[config.mk]
export PLATFORM = ihp-sg13g2
export DESIGN_NAME = writeback_arbiter
export DESIGN_NICKNAME = d
export VERILOG_FILES = /design/src/rtl/riscalar_pkg.sv /design/src/rtl/writeback_arbiter_rr.sv /design/src/rtl/writeback_arbiter.sv
export SDC_FILE = /design/constraint.sdc
export NUM_CORES = 1
export LEC_CHECK = 0
export BUFFER_PORTS_ARGS = -buffer_cell sg13g2_buf_2
export CAP_MARGIN = 20
export CORE_ASPECT_RATIO = 0.7
export CORE_MARGIN = 18
export CORE_UTILIZATION = 51
export DETAILED_ROUTE_END_ITERATION = 16
export PLACE_DENSITY = 0.76
export REMOVE_ABC_BUFFERS = 1
export SYNTH_ARGS = -nofsm -noshare
export SYNTH_HDL_FRONTEND = slang
export SYNTH_SLANG_ARGS = --single-unit
[constraint.sdc]
create_clock -name clk_in -period 2.1 [get_ports clk_in]
set_clock_uncertainty 0.2 [all_clocks]
set_input_delay 0.105 -clock clk_in [delete_from_list [all_inputs] [get_ports clk_in]]
set_output_delay 0.105 -clock clk_in [all_outputs]
set_load 0.005 [all_outputs]
[src/rtl/riscalar_pkg.sv]
`default_nettype none
// ============================================================================
// Module      : riscalar_pkg
// Description : Shared constants and types for the writeback path.
//               The register file and the writeback arbiter both use these:
//               XLEN     - datapath width
//               AW       - register address width
//               NUM_REGS - number of architectural registers (2**AW)
//               wb_req_t - one pending register write {addr, data}
//               rr_wrap_inc - round-robin pointer advance with wrap
// Revision    : 1.0  initial release
// ============================================================================
package riscalar_pkg;

    localparam int XLEN     = 32;
    localparam int AW       = 5;
    localparam int NUM_REGS = 2 ** AW;

    typedef struct packed {
        logic [AW-1:0]   addr;
        logic [XLEN-1:0] data;
    } wb_req_t;

    // Next round-robin position after index idx among n requesters.
    function automatic int rr_wrap_inc(input int idx, input int n);
        return (idx + 1 >= n) ? 0 : idx + 1;
    endfunction

endpackage
`default_nettype wire

[src/rtl/writeback_arbiter_rr.sv]
`default_nettype none
// ============================================================================
// Module      : rr_arbiter
// Description : Purely combinational round-robin picker. Searches the request
//               vector starting at position i_ptr and moving upward with
//               wrap-around modulo N; the first set bit wins.
//   Ports     : i_req       [N]   request vector
//               i_ptr       [PW]  search start position (must be < N)
//               o_grant     [N]   one-hot grant, all zero when no request
//               o_grant_idx [PW]  index of the granted requester (0 if none)
// Revision    : 1.0  initial release
// ============================================================================
module rr_arbiter
    import riscalar_pkg::*;
#(
    parameter int N  = 3,
    parameter int PW = (N > 1) ? $clog2(N) : 1
) (
    input  logic [N-1:0]  i_req,
    input  logic [PW-1:0] i_ptr,
    output logic [N-1:0]  o_grant,
    output logic [PW-1:0] o_grant_idx
);

    // One extra bit so ptr + offset can exceed N before being folded back.
    localparam int c_cw = PW + 1;

    logic [c_cw-1:0] w_cand;
    logic            w_found;

    always_comb begin
        o_grant     = '0;
        o_grant_idx = '0;
        w_found     = 1'b0;
        w_cand      = '0;
        for (int i = 0; i < N; i++) begin
            w_cand = {1'b0, i_ptr} + c_cw'(i);
            if (w_cand >= c_cw'(N)) begin
                w_cand = w_cand - c_cw'(N);
            end
            if (!w_found && i_req[w_cand[PW-1:0]]) begin
                w_found                   = 1'b1;
                o_grant[w_cand[PW-1:0]]   = 1'b1;
                o_grant_idx               = w_cand[PW-1:0];
            end
        end
    end

endmodule
`default_nettype wire

[src/rtl/writeback_arbiter.sv]
`default_nettype none
// ============================================================================
// Module      : writeback_arbiter
// Description : Collects results from N_SRC functional units over
//               valid/ready, keeps one result per source in a hold buffer,
//               grants one buffered result per cycle in round-robin order and
//               drives the register file write port from registered outputs.
//               Publishes a mask of registers with a write still in flight.
//   Ports     : clk_in            single clock, rising edge
//               rst_in            synchronous active-high reset
//               src_valid_in      [N_SRC]       source s presents a result
//               src_ready_out     [N_SRC]       source s can be accepted
//               src_addr_in       [N_SRC*AW]    dest reg of s at [s*AW +: AW]
//               src_data_in       [N_SRC*XLEN]  data of s at [s*XLEN +: XLEN]
//               we_out            register file write enable (1-cycle pulse)
//               wa_out            register file write address
//               wd_out            register file write data
//               pending_mask_out  [2**AW] bit r: write to r buffered/on port
//               busy_out          any hold buffer occupied
// Revision    : 1.0  initial release
// ============================================================================
module writeback_arbiter #(
    parameter int N_SRC = 3,
    parameter int XLEN  = riscalar_pkg::XLEN,
    parameter int AW    = riscalar_pkg::AW
) (
    input  logic                  clk_in,
    input  logic                  rst_in,
    input  logic [N_SRC-1:0]      src_valid_in,
    output logic [N_SRC-1:0]      src_ready_out,
    input  logic [N_SRC*AW-1:0]   src_addr_in,
    input  logic [N_SRC*XLEN-1:0] src_data_in,
    output logic                  we_out,
    output logic [AW-1:0]         wa_out,
    output logic [XLEN-1:0]       wd_out,
    output logic [(2**AW)-1:0]    pending_mask_out,
    output logic                  busy_out
);

    import riscalar_pkg::*;

    localparam int c_pw       = (N_SRC > 1) ? $clog2(N_SRC) : 1;
    localparam int c_num_regs = 2 ** AW;

    // ------------------------------------------------------------------
    // State
    // ------------------------------------------------------------------
    logic [N_SRC-1:0] r_hold_valid;
    logic [AW-1:0]    r_hold_addr [N_SRC];
    logic [XLEN-1:0]  r_hold_data [N_SRC];
    logic [c_pw-1:0]  r_rr_ptr;
    logic             r_we;
    logic [AW-1:0]    r_wa;
    logic [XLEN-1:0]  r_wd;

    // ------------------------------------------------------------------
    // Combinational signals
    // ------------------------------------------------------------------
    logic [AW-1:0]         w_src_addr [N_SRC];
    logic [XLEN-1:0]       w_src_data [N_SRC];
    logic [N_SRC-1:0]      w_grant;
    logic [c_pw-1:0]       w_grant_idx;
    logic                  w_any_grant;
    logic [AW-1:0]         w_gnt_addr;
    logic [XLEN-1:0]       w_gnt_data;
    logic [N_SRC-1:0]      w_accept;
    logic [c_num_regs-1:0] w_pending;

    for (genvar s = 0; s < N_SRC; s++) begin : g_unpack
        assign w_src_addr[s] = src_addr_in[s*AW +: AW];
        assign w_src_data[s] = src_data_in[s*XLEN +: XLEN];
    end

    rr_arbiter #(
        .N  (N_SRC),
        .PW (c_pw)
    ) u_rr_arbiter (
        .i_req       (r_hold_valid),
        .i_ptr       (r_rr_ptr),
        .o_grant     (w_grant),
        .o_grant_idx (w_grant_idx)
    );

    assign w_any_grant = |w_grant;
    assign w_gnt_addr  = r_hold_addr[w_grant_idx];
    assign w_gnt_data  = r_hold_data[w_grant_idx];

    // A slot being drained this cycle can take a new result on the same
    // edge, which lets a continuously granted source stream one per cycle.
    assign src_ready_out = rst_in ? '0 : (~r_hold_valid | w_grant);
    assign w_accept      = src_valid_in & src_ready_out;

    // ------------------------------------------------------------------
    // Hold buffers: refill takes priority over the drain of a granted slot
    // ------------------------------------------------------------------
    always_ff @(posedge clk_in) begin
        if (rst_in) begin
            r_hold_valid <= '0;
            for (int s = 0; s < N_SRC; s++) begin
                r_hold_addr[s] <= '0;
                r_hold_data[s] <= '0;
            end
        end else begin
            for (int s = 0; s < N_SRC; s++) begin
                if (w_accept[s]) begin
                    r_hold_valid[s] <= 1'b1;
                    r_hold_addr[s]  <= w_src_addr[s];
                    r_hold_data[s]  <= w_src_data[s];
                end else if (w_grant[s]) begin
                    r_hold_valid[s] <= 1'b0;
                end
            end
        end
    end

    // ------------------------------------------------------------------
    // Round-robin pointer and register file write port
    // ------------------------------------------------------------------
    always_ff @(posedge clk_in) begin
        if (rst_in) begin
            r_rr_ptr <= '0;
            r_we     <= 1'b0;
            r_wa     <= '0;
            r_wd     <= '0;
        end else if (w_any_grant) begin
            // x0 results are consumed like any other but never written.
            r_we     <= (w_gnt_addr != '0);
            r_wa     <= w_gnt_addr;
            r_wd     <= w_gnt_data;
            r_rr_ptr <= c_pw'(rr_wrap_inc(int'(w_grant_idx), N_SRC));
        end else begin
            r_we     <= 1'b0;
        end
    end

    // ------------------------------------------------------------------
    // Pending-write mask: buffered entries plus the write on the port.
    // x0 is hard-wired so it never shows as pending.
    // ------------------------------------------------------------------
    always_comb begin
        w_pending = '0;
        for (int s = 0; s < N_SRC; s++) begin
            if (r_hold_valid[s]) begin
                w_pending[r_hold_addr[s]] = 1'b1;
            end
        end
        if (r_we) begin
            w_pending[r_wa] = 1'b1;
        end
        w_pending[0] = 1'b0;
    end

    assign we_out           = r_we;
    assign wa_out           = r_wa;
    assign wd_out           = r_wd;
    assign pending_mask_out = w_pending;
    assign busy_out         = |r_hold_valid;

endmodule
`default_nettype wire

==> results.json <==
{
  "holdBufCountCts": 119,
  "synth_area_per_cell_um2": 15.1,
  "wl_per_cell_um": 25.5,
  "clk_pin_slew_ns": 0.03,
  "drive_gt1_share_pct": 16.4,
  "cp-start-kind": "register",
  "leakagePower_uw": 0.700,
  "p_sw_uw": 1620,
  "ctsResizeCount": 0,
  "min_period_over_period_pct": 90.4,
  "grt-ovfl-total": 0,
  "finalSetupViolations": 0,
  "end_kind": "output port",
  "core_area_um2": 29800,
  "vias_per_cell": 5.53,
  "worstPathArrival_ns": 1.59,
  "antenna_found_initial": 0,
  "numCtsBuffers": 49,
  "p_sw_share_pct": 18.9,
  "cts_setup_buffers": 0,
  "max_freq_mhz": 527,
  "place_area_um2": 17800,
  "diodes": 0,
  "fill_cells": 1353,
  "worstSetupPathType": "reg -> out",
  "ant_nets": 0,
  "vias": 8517,
  "grt_pass1_wl_mm": 60.4,
  "syn_to_final_growth_pct": 37.6,
  "die_x_um": 244,
  "grt_setup_unrepaired": "false",
  "ys_types": 32,
  "tightest_slew_ns": 0.671,
  "syn_area_um2": 15400,
  "slew_viol_final": 0,
  "place.gp.congestion": 0.538,
  "yosys_warnings": 3,
  "drt_iter0_markers": 591,
  "cts_buffer_depth": 3,
  "syn_inst": 1020,
  "drtPass1Iterations": 4,
  "place_ws_ns": 0.238,
  "topRoutingLayerUsed": "Metal5",
  "comb_power_share_pct": 10.8,
  "start_util_pct": 51.8,
  "pwr-share-clk_pct": 38.2,
  "yosysSeqAreaShare_pct": 48.9,
  "pwr-share-seq_pct": 51.0,
  "clockRootBuffer": "buf_8",
  "internal_power_uw": 6980,
  "die_area_um2": 44300,
  "track_usage_pct": 11.6,
  "critPathMaxFanout": 8,
  "cts_tree": "built",
  "wirelength_mm": 39.3,
  "portBuffers": 188,
  "crit_required_ns": 1.79,
  "min_path_type": "in -> reg",
  "wl_metal4_mm": 1.48,
  "slew_headroom_pct": 73.2,
  "drv_cap": 0,
  "h-tree-depth": 5,
  "powerDensity_nw_per_um2": 405,
  "layout.cell_area.non_filler_um2": 21200,
  "fp-row-count": 38,
  "dp_hpwl_mm": 29.8,
  "wl_metal3_mm": 17.8,
  "final_hold_viol_count": 0,
  "peakVddDrop_uv": 10000,
  "synth_seq_cells": 154,
  "violations": "max-fanout violations",
  "clock_latency_ns": 0.36,
  "wirelength_metal2_mm": 19.8,
  "drv_fanout": 1,
  "grt_start_max_net_pins": 17,
  "taps": 0,
  "status": "finished, violations left",
  "setup_slack_ns": 0.202,
  "drcViolationCount": 0,
  "synthFlopType": "dfrbpq_1",
  "min_period_ns": 1.90,
  "pin_count": 190,
  "grt_pass1_vias": 8746,
  "clock-sinks": 154,
  "final_nets": 1651,
  "die_h_um": 182
}
power by group through the flow:
stage / registers [µW] / clock network, µW / logic, µW
after floorplan: 4390 / 0 / 416
after global placement: 4410 / 0 / 763
after detailed placement: 4420 / 0 / 776
after CTS: 4390 / 3300 / 916
after global routing: 4400 / 3440 / 1030
final: 4390 / 3280 / 933
final cells by class:
class / instances / area (µm²) / share of cell area, %
Sequential cell: 154 / 7540 / 35.5
Multi-Input combinational cell: 744 / 6470 / 30.5
Timing Repair Buffer: 413 / 4460 / 21.0
Clock buffer: 49 / 1500 / 7.08
Tie cell: 155 / 1120 / 5.30
Inverter: 18 / 103 / 0.487
Clock inverter: 6 / 32.7 / 0.154
synthesized netlist by cell type, types with 8 or more instances:
cell type / n / area (µm²)
nand2_1: 288 / 2090
dfrbpq_1: 154 / 7540
o21ai_1: 110 / 998
nor2_1: 106 / 769
a22oi_1: 62 / 673
buf_1: 54 / 392
a21oi_1: 47 / 426
nor3_1: 31 / 281
or4_1: 31 / 450
buf_8: 20 / 472
inv_1: 17 / 92.5
buf_2: 16 / 145
and2_1: 12 / 109
a21o_1: 10 / 127
and3_1: 9 / 114
buf_4: 8 / 116
nor2b_1: 8 / 72.6
worst max-delay path, stage by stage (launching register included):
cell	delay [ns]
dfrbpq_1	0.22
inv_1	0.10
nor3_1	0.55
a22oi_1	0.20
nand2_1	0.08
buf_2	0.09
worst paths after layout:
check | start | depth (start not counted) | slack (ns) | end
max | r_hold_valid[1] | 5 | 0.20 | pending_mask_out[25]
min | src_data_in[82] | 4 | 0.08 | r_hold_data[2][18]
max reg2reg | r_hold_valid[1] | 9 | 0.22 | r_hold_data[0][24]
min reg2reg | r_hold_data[0][13] | 2 | 0.08 | r_hold_data[0][13]
kinds of logic after synthesis:
kind of cell	after synthesis	share of synthesized area, %
buf+inv	120	9.13
flops	154	48.9
other cells	2	0.0940
mux	1	0.118
simple gates	505	26.5
compound gates	238	15.3
metal layers:
layer / GRT usage [%] / up-vias
Metal1: - / 4436
Metal2: 27.4 / 3773
Metal3: 19.5 / 289
Metal4: 0.224 / 19
Metal5: 0.0712 / -
stage by stage:
stage               total power (µW)  TNS, ns  instances  hold slack [ns]  utilization, %
finish                          8600        0       1539           0.0800            71.3
global route                    8870        0       1539           0.0631            71.3
CTS                             8600        0       1539           0.0453            71.3
detailed placement              5190        0       1365           0.0672            59.6
global placement                5170        0       1365           0.0659            59.6
floorplan                       4800   -56.13       1071          -0.0423               -
state kept, by name (all words and copies together) (netlist names):
name,cells
we_out,1
wa_out,5
wd_out,32
r_rr_ptr,2
r_hold_data,96
r_hold_valid,3
r_hold_addr,15
cells in the final DEF (no fill, tap or decap), types with 7 or more instances in the layout:
cell,n
a22oi_1,62
a21oi_1,47
tiehi,154
nor2b_1,8
a221oi_1,7
and3_1,9
a21o_1,10
buf_1,97
and2_1,12
nor3_1,31
nand2_1,288
or4_1,31
buf_2,195
dlygate4sd3_1,119
inv_1,23
nor2_1,106
o21ai_1,110
dfrbpq_1,154
buf_8,35
buf_16,16
Power figures use the tool's default switching activity.
